==> config.mk <==
export PLATFORM = asap7
export DESIGN_NAME = control_unit
export DESIGN_NICKNAME = d
export VERILOG_FILES = /design/src/rtl/control_unit.sv
export SDC_FILE = /design/constraint.sdc
export NUM_CORES = 1
export LEC_CHECK = 0
export ABC_AREA = 1
export BUFFER_PORTS_ARGS = -buffer_cell BUFx2_ASAP7_75t_R
export CORE_AREA = 2.5 2.5 6.6 6.8
export CORNER = BC
export CTS_CLUSTER_DIAMETER = 40
export CTS_CLUSTER_SIZE = 20
export DETAILED_ROUTE_END_ITERATION = 10
export DIE_AREA = 0 0 9.1 9.3
export PLACE_DENSITY_LB_ADDON = 0.3
export SLEW_MARGIN = 20
export SYNTH_ARGS = -nofsm -noshare
export SYNTH_HDL_FRONTEND = slang
export SYNTH_SLANG_ARGS = --single-unit
export TNS_END_PERCENT = 30
==> constraint.sdc <==
# times in ps, capacitances in fF
create_clock -name clk -period 80 [get_ports clk]
set_input_delay 12 -clock clk [delete_from_list [all_inputs] [get_ports clk]]
set_output_delay 12 -clock clk [all_outputs]
set_load 2 [all_outputs]
==> src/rtl/control_unit.sv <==
// Registered main decoder: maps a 7-bit opcode to datapath control signals one cycle later.
// Optional JAL/JALR decode is enabled by defining CU_JUMP_EN; otherwise those opcodes are illegal.
module control_unit (
   input  logic       clk,
   input  logic       rst_n,
   input  logic       instr_valid,
   input  logic [6:0] opcode,
   output logic       alu_src,
   output logic       mem_to_reg,
   output logic       reg_write,
   output logic       mem_read,
   output logic       mem_write,
   output logic       branch,
   output logic [1:0] aluop,
   output logic       jump,
   output logic       illegal
);

   typedef enum logic [6:0] {
      OP_R      = 7'b0110011,
      OP_I      = 7'b0010011,
      OP_LOAD   = 7'b0000011,
      OP_STORE  = 7'b0100011,
      OP_BRANCH = 7'b1100011,
      OP_JAL    = 7'b1101111,
      OP_JALR   = 7'b1100111
   } opcode_e;

   typedef enum logic [1:0] {
      ALU_ADD  = 2'b00,
      ALU_CMP  = 2'b01,
      ALU_RFN  = 2'b10,
      ALU_IFN  = 2'b11
   } aluop_e;

   typedef struct packed {
      logic       alu_src;
      logic       mem_to_reg;
      logic       reg_write;
      logic       mem_read;
      logic       mem_write;
      logic       branch;
      logic [1:0] aluop;
      logic       jump;
      logic       illegal;
   } ctrl_t;

   ctrl_t ctrl_d;
   ctrl_t ctrl_q;

   // Unknown opcode bits match no case item and fall into default, so X decodes as illegal.
   always_comb begin
      ctrl_d = '0;
      if (instr_valid) begin
         case (opcode)
            OP_R: begin
               ctrl_d.reg_write = 1'b1;
               ctrl_d.aluop     = ALU_RFN;
            end
            OP_I: begin
               ctrl_d.alu_src   = 1'b1;
               ctrl_d.reg_write = 1'b1;
               ctrl_d.aluop     = ALU_IFN;
            end
            OP_LOAD: begin
               ctrl_d.alu_src    = 1'b1;
               ctrl_d.mem_to_reg = 1'b1;
               ctrl_d.reg_write  = 1'b1;
               ctrl_d.mem_read   = 1'b1;
               ctrl_d.aluop      = ALU_ADD;
            end
            OP_STORE: begin
               ctrl_d.alu_src   = 1'b1;
               ctrl_d.mem_write = 1'b1;
               ctrl_d.aluop     = ALU_ADD;
            end
            OP_BRANCH: begin
               ctrl_d.branch = 1'b1;
               ctrl_d.aluop  = ALU_CMP;
            end
`ifdef CU_JUMP_EN
            OP_JAL: begin
               ctrl_d.reg_write = 1'b1;
               ctrl_d.jump      = 1'b1;
            end
            OP_JALR: begin
               ctrl_d.alu_src   = 1'b1;
               ctrl_d.reg_write = 1'b1;
               ctrl_d.jump      = 1'b1;
            end
`endif
            default: ctrl_d.illegal = 1'b1;
         endcase
      end
   end

   always_ff @(posedge clk or negedge rst_n) begin
      if (!rst_n) ctrl_q <= '0;
      else        ctrl_q <= ctrl_d;
   end

   assign alu_src    = ctrl_q.alu_src;
   assign mem_to_reg = ctrl_q.mem_to_reg;
   assign reg_write  = ctrl_q.reg_write;
   assign mem_read   = ctrl_q.mem_read;
   assign mem_write  = ctrl_q.mem_write;
   assign branch     = ctrl_q.branch;
   assign aluop      = ctrl_q.aluop;
   assign illegal    = ctrl_q.illegal;
`ifdef CU_JUMP_EN
   assign jump       = ctrl_q.jump;
`else
   assign jump       = 1'b0;
   logic unused_jump;
   assign unused_jump = ctrl_q.jump;
`endif

endmodule

==> out/qor.txt, run 1 <==
PLACE
-----------------------------------------------------------------------------------------------------
Inst Count DP                                                                                     105
Worst slack at placement                                                                     -2.78 ps
Routability congestion estimate                                                                 0.459
Count of input and output buffers                                                                  18
Final HPWL DP                                                                                  111 um

CRITICAL PATH
-----------------------------------------------------------------------------------------------------
Cell with the largest stage delay on the worst path                                       DFFASRHQNx1
Setup Crit Path Kind                                                                     flip-flop to output port
Crit path capture type                                                                    output port
Critical path cell sequence                                                              INVx1 -> BUFx3
Crit-path max FO                                                                                    2
First element of the critical path                                                       mem_read$_DFF_PN0_
Critical Path Max Stage Delay                                                                   38 ps
WP data required                                                                                68 ps
Cell class contributing the biggest share of worst-path delay                              flip-flops
WP data arrival                                                                                 90 ps
Crit start category                                                                         flip-flop
Critical path buffer and inverter count                                                             2
Number of gates on the worst path with buffers counted                                              2

POWER AND IR DROP
-----------------------------------------------------------------------------------------------------
Clock Power Share                                                                               38.2%
Portion of total power attributed to combinational logic                                        26.5%
Switching component of the power                                                              88.3 uW
Power density over the cells                                                             25600 mW/mm2
Internal power                                                                                 165 uW
Switching share of total power                                                                  34.8%
Worst voltage drop across the vdd grid                                                        4.63 mV
LEAKAGE                                                                                       4.69 nW
Portion of total power attributed to sequential cells                                           35.3%

STA
-----------------------------------------------------------------------------------------------------
Minimum clock period after layout                                                              102 ps
FMAX                                                                                         9830 MHz
Hold Vio Cnt, Final                                                                                 0
RSZ-0062 raised after global routing                                                             true
Number of pins exceeding their max-slew limit in the final report                                   0
Max-slew headroom                                                                               92.2%
Crit share post-route                                                                            127%
Final Setup Violations                                                                              9
Final setup slack of the worst path                                                          -21.8 ps
Slew of the pin with the lowest slew margin                                                   25.0 ps
Worst Hold Margin                                                                             3.75 ps

FINAL LAYOUT
-----------------------------------------------------------------------------------------------------
Count of placed standard cells in the final layout, fillers left out                              111
ANT cells                                                                                           0
Layout cell share with drive strength beyond 1                                                  46.9%
Area growth from synthesis to final layout                                                      43.6%
Fill cells                                                                                        108
Nets                                                                                               93

CTS
-----------------------------------------------------------------------------------------------------
CTS tree                                                                                        built
Clock buffer count from CTS                                                                         3
TritonCTS Sinks                                                                                     8
Clock H-tree levels                                                                                 1
Clock-pin transition on the worst setup and hold timing paths                                   10 ps
Maximum number of buffers from clock root to sink                                                   2
Buffer cell driving the clock tree root                                                         BUFx2

YOSYS
-----------------------------------------------------------------------------------------------------
Syn avg cell area                                                                           0.135 um2
Yosys Warn Count                                                                                    1
Compound-Gate Fraction of Synth Area                                                            7.63%
Share of Yosys cell area claimed by the top area cell type                                      44.1%
Seq cells post-synth                                                                                8
Cell taking the most area after synthesis                                                 DFFASRHQNx1
Mapped Area                                                                                  6.88 um2
Area share of xor/xnor cells in the synthesized design                                             0%
Post-synthesis share of cell area spent on full adders, half adders and majority gates             0%
Number of standard cells after synthesis                                                           51
Sequential area share after synthesis                                                           44.1%
Largest family of logic cells by synthesized area                                        simple AND/OR/NAND/NOR gates
Cell types occupying the most area after synthesis                                       DFFASRHQNx1 44%, NOR2x1 8.9%, NAND2x2 8.5%
Area share of and/or/nand/nor cells after synthesis                                             35.4%
Number of library cell types mapped by synthesis                                                   17

ROUTING
-----------------------------------------------------------------------------------------------------
Number of optimization iterations in the first detailed-route pass                                  2
Avg Vias per Cell                                                                                3.94
Via count of the routed design                                                                    437
DRT antenna net count                                                                               0
Wirelength, routed                                                                             115 um
DRC Markers                                                                                         0
Wire length per cell                                                                          1.04 um
Number of DRC violations after detailed-routing iteration 0                                         9

FLOORPLANNING
-----------------------------------------------------------------------------------------------------
Core area                                                                                    16.4 um2
Number of core rows                                                                                15
Die Ht                                                                                        9.30 um
Width of the die                                                                              9.10 um
Die ar.                                                                                      84.6 um2
Boundary Pins                                                                                      20
Initial core utilization                                                                        42.0%

MIN PATH
-----------------------------------------------------------------------------------------------------
HP Class                                                                                 input pin to async pin

GLOBAL ROUTING
-----------------------------------------------------------------------------------------------------
Wire length of the first global-routing pass                                                   185 um
Overflow after GRT                                                                                  0
Maximum number of pins on one net before global-route repair                                        9
Total routing usage reported by global routing                                                  1.84%
Via count of the first global-routing pass                                                        442

STATUS
-----------------------------------------------------------------------------------------------------
Violations in the final reports                                                          negative setup slack
Run status                                                                               complete, but fails checks

JOB
-----------------------------------------------------------------------------------------------------
Reported max-cap violation count                                                                    0

[cells in the mapped netlist]
| cell | instances |
|---|---|
| NOR2x2 | 4 |
| NAND2x1 | 3 |
| INVx2 | 1 |
| AND2x4 | 1 |
| NOR2x1 | 7 |
| NAND2x2 | 4 |
| INVx1 | 10 |
| BUFx2 | 2 |
| INVx4 | 1 |
| INVx3 | 1 |
| AO21x1 | 2 |
| AND2x2 | 1 |
| AOI21x1 | 3 |
| TIELOx1 | 1 |
| DFFASRHQNx1 | 8 |
| NAND3x1 | 1 |
| TIEHIx1 | 1 |
[tightest hold or removal path, stage by stage]
cell   delay, ps
BUFx2         10
BUFx2         11
BUFx2         19
[metrics by stage]
step	setup TNS, ps	area, um2	util [%]	total power, mW
after floorplan	0	7.19	-	0.129
after global placement	-6.08	9.32	56.8	0.155
after detailed placement	-6.76	9.32	56.8	0.155
after CTS	-179	9.89	60.3	0.255
after global routing	-204	9.89	60.3	0.264
final	-173	9.89	60.3	0.253
[per-layer routing]
| metal | wire (um) | vias to the layer above | GRT usage [%] |
|---|---|---|---|
| M1 | - | 193 | - |
| M2 | 39 | 206 | 3.21 |
| M3 | 38 | 23 | 2.57 |
| M4 | 20 | 15 | 1.09 |
| M5 | 16 | 0 | 2.49 |
| M6 | 0 | 0 | 0 |
| M7 | 0 | - | 0 |
[power groups by stage]
stage          Clock [mW]  Sequential [mW]  Combinational [mW]
2_1_floorplan           0           0.0913              0.0380
3_3_place_gp            0           0.0913              0.0634
3_5_place_dp            0           0.0914              0.0637
4_1_cts            0.0980           0.0895              0.0676
5_1_grt             0.104           0.0894              0.0705
6_report           0.0969           0.0895              0.0671
[cell families after synthesis]
kind of cell           count (synthesis)
AOI/OAI and AO/OA                      5
and+or+nand+nor                       21
DFF                                    8
other                                  2
buffers and inverters                 15
[placed cells by master, fill, tap and decap left out]
cell / instances
NAND3x1: 1
INVx3: 1
AND2x4: 1
INVx2: 1
NAND2x1: 3
INVx1: 10
BUFx2: 15
AND2x2: 1
TIELOx1: 1
DFFASRHQNx1: 8
NOR2x2: 4
NOR2x1: 7
AO21x1: 2
TIEHIx1: 8
NAND2x2: 4
BUFx3: 10
INVx4: 1
AOI21x1: 3
[area by class of cell]
type,count,area [um2],share of cell area (%)
clock buffer,3,0.219,2.21
inverter,13,0.656,6.64
multi-input combinational,26,2.96,29.9
sequential,8,3.03,30.7
tap,30,0.875,8.85
tie,9,0.394,3.98
timing repair buffer,22,1.75,17.7
[timing repair]
item / in CTS / in global routing
gates resized for setup: 9 / 0
setup endpoints to repair: 9 / 9
setup buffers: 0 / 0
pin swaps: 0 / 0
hold buffers: 3 / 0
hold endpoints to repair: 9 / 0
[state kept, by name (all words and copies together), names as in the netlist]
register	flops
branch	1
reg_write	1
mem_read	1
alu_src	1
illegal	1
mem_write	1
aluop	2
[path summary, 6_finish.rpt]
kind                                        to  slack, ps
max                                   mem_read        -22
min in group clk             illegal$_DFF_PN0_          5
min                        reg_write$_DFF_PN0_          4
max in group asynchronous    illegal$_DFF_PN0_         65
Note: power is estimated with default switching activity, not from simulation.
==> run 2: changes to the inputs <==
==> constraint.sdc (replaced) <==
# times in ps, capacitances in fF
create_clock -name clk -period 110 [get_ports clk]
set_input_delay 16.5 -clock clk [delete_from_list [all_inputs] [get_ports clk]]
set_output_delay 16.5 -clock clk [all_outputs]
set_load 2 [all_outputs]
==> run 2 against run 1 <==
Net effect:
- cell area fell by 2.7%
- the run now ends clean
- hold slack better by 4.4 ps
- combinational power shrank 30%
==> out/qor.txt, run 2 (synthesized netlist as in run 1, its figures left out) <==
FLOORPLANNING
-----------------------------------------------------------------------------------
Boundary Pins                                                                    20
Initial core utilization                                                      42.0%
Die ar.                                                                    84.6 um2
Die Ht                                                                      9.30 um
Width of the die                                                            9.10 um
Core area                                                                  16.4 um2
Number of core rows                                                              15

CRITICAL PATH
-----------------------------------------------------------------------------------
First element of the critical path                                     mem_read$_DFF_PN0_
WP data arrival                                                               91 ps
Cell with the largest stage delay on the worst path                     DFFASRHQNx1
Crit start category                                                       flip-flop
Cell class contributing the biggest share of worst-path delay            flip-flops
Setup Crit Path Kind                                                   flip-flop to output port
Crit-path max FO                                                                  2
Critical Path Max Stage Delay                                                 39 ps
Critical path cell sequence                                            INVx1 -> BUFx3
Crit path capture type                                                  output port
Critical path buffer and inverter count                                           2
WP data required                                                              94 ps

POWER AND IR DROP
-----------------------------------------------------------------------------------
Internal power                                                               118 uW
Clock Power Share                                                             38.4%
LEAKAGE                                                                     4.35 nW
Power density over the cells                                           18900 mW/mm2
Portion of total power attributed to combinational logic                      25.7%
Switching component of the power                                            63.4 uW
Portion of total power attributed to sequential cells                         35.9%
Worst voltage drop across the vdd grid                                      5.73 mV
Switching share of total power                                                34.9%
PnR Total Power                                                              182 uW

PLACE
-----------------------------------------------------------------------------------
Worst slack at placement                                                    22.0 ps
Final HPWL DP                                                                123 um
Inst Count DP                                                                   104
Routability congestion estimate                                               0.466
Instance area at placement                                                 9.23 um2
Count of input and output buffers                                                18

STA
-----------------------------------------------------------------------------------
Slew of the pin with the lowest slew margin                                 25.1 ps
Final Setup Violations                                                            0
Minimum clock period after layout                                            107 ps
Max-slew headroom                                                             92.2%
FMAX                                                                       9310 MHz
Hold Vio Cnt, Final                                                               0
Number of pins exceeding their max-slew limit in the final report                 0
RSZ-0062 raised after global routing                                           true
Final setup slack of the worst path                                         2.62 ps
Crit share post-route                                                         97.6%

ROUTING
-----------------------------------------------------------------------------------
Avg Vias per Cell                                                              4.04
Wire length per cell                                                        1.17 um
DRC Markers                                                                       0
Number of optimization iterations in the first detailed-route pass                3
Number of DRC violations after detailed-routing iteration 0                       9
Wirelength, routed                                                           127 um
Via count of the routed design                                                  440
DRT antenna net count                                                             0

CTS
-----------------------------------------------------------------------------------
Clock-pin transition on the worst setup and hold timing paths                 10 ps
Buffer cell driving the clock tree root                                       BUFx2
Maximum number of buffers from clock root to sink                                 2
CTS tree                                                                      built
Clock H-tree levels                                                               1
Post-CTS Setup Bufs                                                               0
TritonCTS Sinks                                                                   8
Clock buffer count from CTS                                                       3

FINAL LAYOUT
-----------------------------------------------------------------------------------
Final standard cell utilization of the core                                   58.7%
Layout cell share with drive strength beyond 1                                45.6%
Leading cell types in the layout, fill and taps excluded               21 x BUFx2, 10 x INVx1, 8 x DFFASRHQNx1, 8 x TIEHIx1, 7 x NOR2x1
Commonest non-fill, non-tap cell in the layout                                BUFx2
FF+latch area                                                              3.03 um2
ANT cells                                                                         0
Fill cells                                                                       94
Count of placed standard cells in the final layout, fillers left out            109
Nets                                                                             91
Number of flip-flops under the largest register name                              2
Total area of multi-input combinational cells                              2.96 um2
Area growth from synthesis to final layout                                    39.8%
Design Area, Final                                                         9.62 um2

JOB
-----------------------------------------------------------------------------------
Reported max-cap violation count                                                  0

GLOBAL ROUTING
-----------------------------------------------------------------------------------
Via count of the first global-routing pass                                      445
Overflow after GRT                                                                0
Maximum number of pins on one net before global-route repair                      9
Total routing usage reported by global routing                                1.96%
Wire length of the first global-routing pass                                 193 um

STATUS
-----------------------------------------------------------------------------------
Run status                                                             complete, no violations

MIN PATH
-----------------------------------------------------------------------------------
HP Class                                                               input pin to async pin

==> run 2: cell types whose count changed in the layout (fill, tap and decap cells not counted) <==
cell | before | now
BUFx2 | 15 | 21
BUFx3 | 10 | 2
==> run 2: layer usage <==
metal / global-route usage [%] / wire length, um / vias up
M6: 0 / 0 / 0
M2: 2.78 / 35 / 219
M5: 2.58 / 17 / 0
M3: 3.11 / 49 / 24
M4: 1.49 / 26 / 8
M7: 0 / 0 / -
M1: - / - / 189
==> run 2: layout make-up <==
cell class / instances / share of cell area [%]
well taps: 30 / 9.09
clock buffers: 3 / 2.27
multi-input cells: 26 / 30.8
flip-flops and latches: 8 / 31.5
inverters: 13 / 6.82
repair buffers: 20 / 15.5
tie cells: 9 / 4.09
==> run 2: metrics by stage <==
step                      setup TNS [ps]  hold slack (ps)
final                                  0             8.12
after global routing               -2.65             8.19
after CTS                              0             8.08
after detailed placement               0             21.8
after global placement                 0             21.9
after floorplan                        0           -0.403
==> run 2: power by group through the flow <==
stage          Combinational [mW]  Sequential (mW)  Clock (mW)
4_1_cts                    0.0470           0.0651      0.0710
3_5_place_dp               0.0454           0.0665           0
5_1_grt                    0.0489           0.0651      0.0743
3_3_place_gp               0.0451           0.0664           0
6_report                   0.0467           0.0651      0.0698
2_1_floorplan              0.0277           0.0664           0
==> run 2: final timing paths <==
check                                      end  slack [ps]  cells after the start
worst min-delay path        mem_read$_DFF_PN0_           8                      3
min in group clk             illegal$_DFF_PN0_           8                      3
max in group asynchronous  mem_write$_DFF_PN0_          90                      3
worst max-delay path                  mem_read           3                      2
==> run 2: what timing repair did <==
item,4_1_cts,5_1_grt
setup endpoints to repair,0,2
hold buffers,2,0
endpoints found under the hold margin,8,0
resized for setup,0,2
==> run 3: changes to the inputs <==
--- a/config.mk
+++ b/config.mk
@@ -6,6 +6,7 @@
 export NUM_CORES = 1
 export LEC_CHECK = 0
 export ABC_AREA = 1
+export ABC_CLOCK_PERIOD_IN_PS = 139
 export BUFFER_PORTS_ARGS = -buffer_cell BUFx2_ASAP7_75t_R
 export CORE_AREA = 2.5 2.5 6.6 6.8
 export CORNER = BC
==> constraint.sdc (replaced) <==
# times in ps, capacitances in fF
create_clock -name clk -period 139 [get_ports clk]
set_input_delay 20.85 -clock clk [delete_from_list [all_inputs] [get_ports clk]]
set_output_delay 20.85 -clock clk [all_outputs]
set_load 2 [all_outputs]
==> run 3 against run 2 <==
Net effect:
- die area stayed put
- core utilization is 0.62 points lower
- cell count is 0.92% lower
- cell area is 1.1% lower
- non-clock buffer count is 1 lower
- combinational power is 22% lower
- critical path type unchanged
- critical endpoint unchanged
- largest cell class unchanged
- largest power group unchanged
==> out/qor.txt, run 3 (synthesized netlist as in run 1, its figures left out) <==
CTS
---------------------------------------------------------------------------------
CTS tree                                                                    built
Number of hold-repair buffers added at the cts stage                            1
Maximum number of buffers from clock root to sink                               2
Count of instances resized after the clock tree is built                        0
Clock H-tree levels                                                             1
TritonCTS Sinks                                                                 8
Clock-pin transition on the worst setup and hold timing paths               10 ps
Post-CTS Setup Bufs                                                             0
Buffer cell driving the clock tree root                                     BUFx2
Clock buffer count from CTS                                                     3

ROUTING
---------------------------------------------------------------------------------
Routed M2 length                                                            34 um
M4 WL post-DR                                                               27 um
Wirelength, routed                                                         126 um
Number of optimization iterations in the first detailed-route pass              3
Wire length per cell                                                      1.17 um
DRT antenna net count                                                           0
Avg Vias per Cell                                                            4.05
Number of DRC violations after detailed-routing iteration 0                     9
Via count of the routed design                                                437
DRC Markers                                                                     0
M3 layer wire length in the routed design                                   47 um

PLACE
---------------------------------------------------------------------------------
Final HPWL DP                                                              121 um
Count of input and output buffers                                              18
Routability congestion estimate                                             0.466

STA
---------------------------------------------------------------------------------
Max-slew headroom                                                           92.1%
Number of pins exceeding their max-slew limit in the final report               0
Hold Vio Cnt, Final                                                             0
Slew of the pin with the lowest slew margin                               25.1 ps
FMAX                                                                     8910 MHz
Final Setup Violations                                                          0
Crit share post-route                                                       80.7%
RSZ-0062 raised after global routing                                        false
Minimum clock period after layout                                          112 ps
Final-layout setup total negative slack                                      0 ps

GLOBAL ROUTING
---------------------------------------------------------------------------------
Maximum number of pins on one net before global-route repair                    9
Wire length of the first global-routing pass                               190 um
Via count of the first global-routing pass                                    427
Overflow after GRT                                                              0
Total routing usage reported by global routing                              1.93%

CRITICAL PATH
---------------------------------------------------------------------------------
Crit start category                                                     flip-flop
WP data required                                                           118 ps
Setup Crit Path Kind                                                 flip-flop to output port
Crit path capture type                                                output port
Crit-path max FO                                                                2
WP data arrival                                                             91 ps

FINAL LAYOUT
---------------------------------------------------------------------------------
Number of flip-flops under the largest register name                            2
Commonest non-fill, non-tap cell in the layout                              BUFx2
Layout cell share with drive strength beyond 1                              44.9%
Area growth from synthesis to final layout                                  38.3%
Leading cell types in the layout, fill and taps excluded             22 x BUFx2, 10 x INVx1, 8 x DFFASRHQNx1, 8 x TIEHIx1, 7 x NOR2x1
Nets                                                                           90
ANT cells                                                                       0

POWER AND IR DROP
---------------------------------------------------------------------------------
LEAKAGE                                                                   4.24 nW
Worst voltage drop across the vdd grid                                    4.53 mV
PnR Total Power                                                            143 uW
Power density over the cells                                         15000 mW/mm2

JOB
---------------------------------------------------------------------------------
Reported max-cap violation count                                                0

FLOORPLANNING
---------------------------------------------------------------------------------
Die Ht                                                                    9.30 um
Die ar.                                                                  84.6 um2
Core area                                                                16.4 um2
Initial core utilization                                                    42.0%
Width of the die                                                          9.10 um
Number of core rows                                                            15
Boundary Pins                                                                  20

MIN PATH
---------------------------------------------------------------------------------
HP Class                                                             input pin to async pin

STATUS
---------------------------------------------------------------------------------
Run status                                                           complete, no violations

-- run 3: changes by cell type in the layout (fill, tap and decap cells not counted), sizes merged --
| cell | delta |
|---|---|
| BUF | -1 |
-- run 3: worst paths after layout --
| path | from | end | cells past startpoint | slack (ps) |
|---|---|---|---|---|
| hold / removal | rst_n | aluop[1]$_DFF_PN0_ | 2 | 1 |
| min in group clk | instr_valid | illegal$_DFF_PN0_ | 3 | 13 |
| max in group asynchronous | rst_n | mem_write$_DFF_PN0_ | 2 | 126 |
| setup / recovery | mem_read$_DFF_PN0_ | mem_read | 2 | 27 |
-- run 3: worst max-delay path, cell delays in order (launching register included) --
cell and delay [ps]:
DFFASRHQNx1 39, INVx1 9, BUFx2 16
-- run 3: report_power, final --
part | internal (mW) | total (mW) | switching, mW
sequential | 0.0512 | 0.0515 | 0.000293
clock | 0.0288 | 0.0552 | 0.0264
combinational | 0.0130 | 0.0363 | 0.0233
total | 0.0930 | 0.143 | 0.0500
-- run 3: final cells by class --
cell class | instances | area [um2]
clock buffer | 3 | 0.219
sequential | 8 | 3.03
fill | 90 | 6.88
multi-input combinational | 26 | 2.96
tap | 30 | 0.875
tie | 9 | 0.394
timing repair buffer | 19 | 1.39
inverter | 13 | 0.656
-- run 3: per-layer routing --
layer,track usage (%),part of all wire (%)
M2,2.87,27
M3,2.90,37
M4,1.49,21
M5,2.58,13
M6,0,0
M7,0,0
-- run 3: per-stage QoR --
step	util (%)	cells	hold WS [ps]	instance area (um2)	worst slack (ps)
6_report	58.0	108	1.35	9.52	26.8
5_1_grt	58.0	108	1.34	9.52	22.4
4_1_cts	58.0	108	1.35	9.52	25.6
3_5_place_dp	56.3	104	26.1	9.23	46.6
3_3_place_gp	56.3	104	26.2	9.23	47.0
2_1_floorplan	-	58	3.95	7.19	52.6
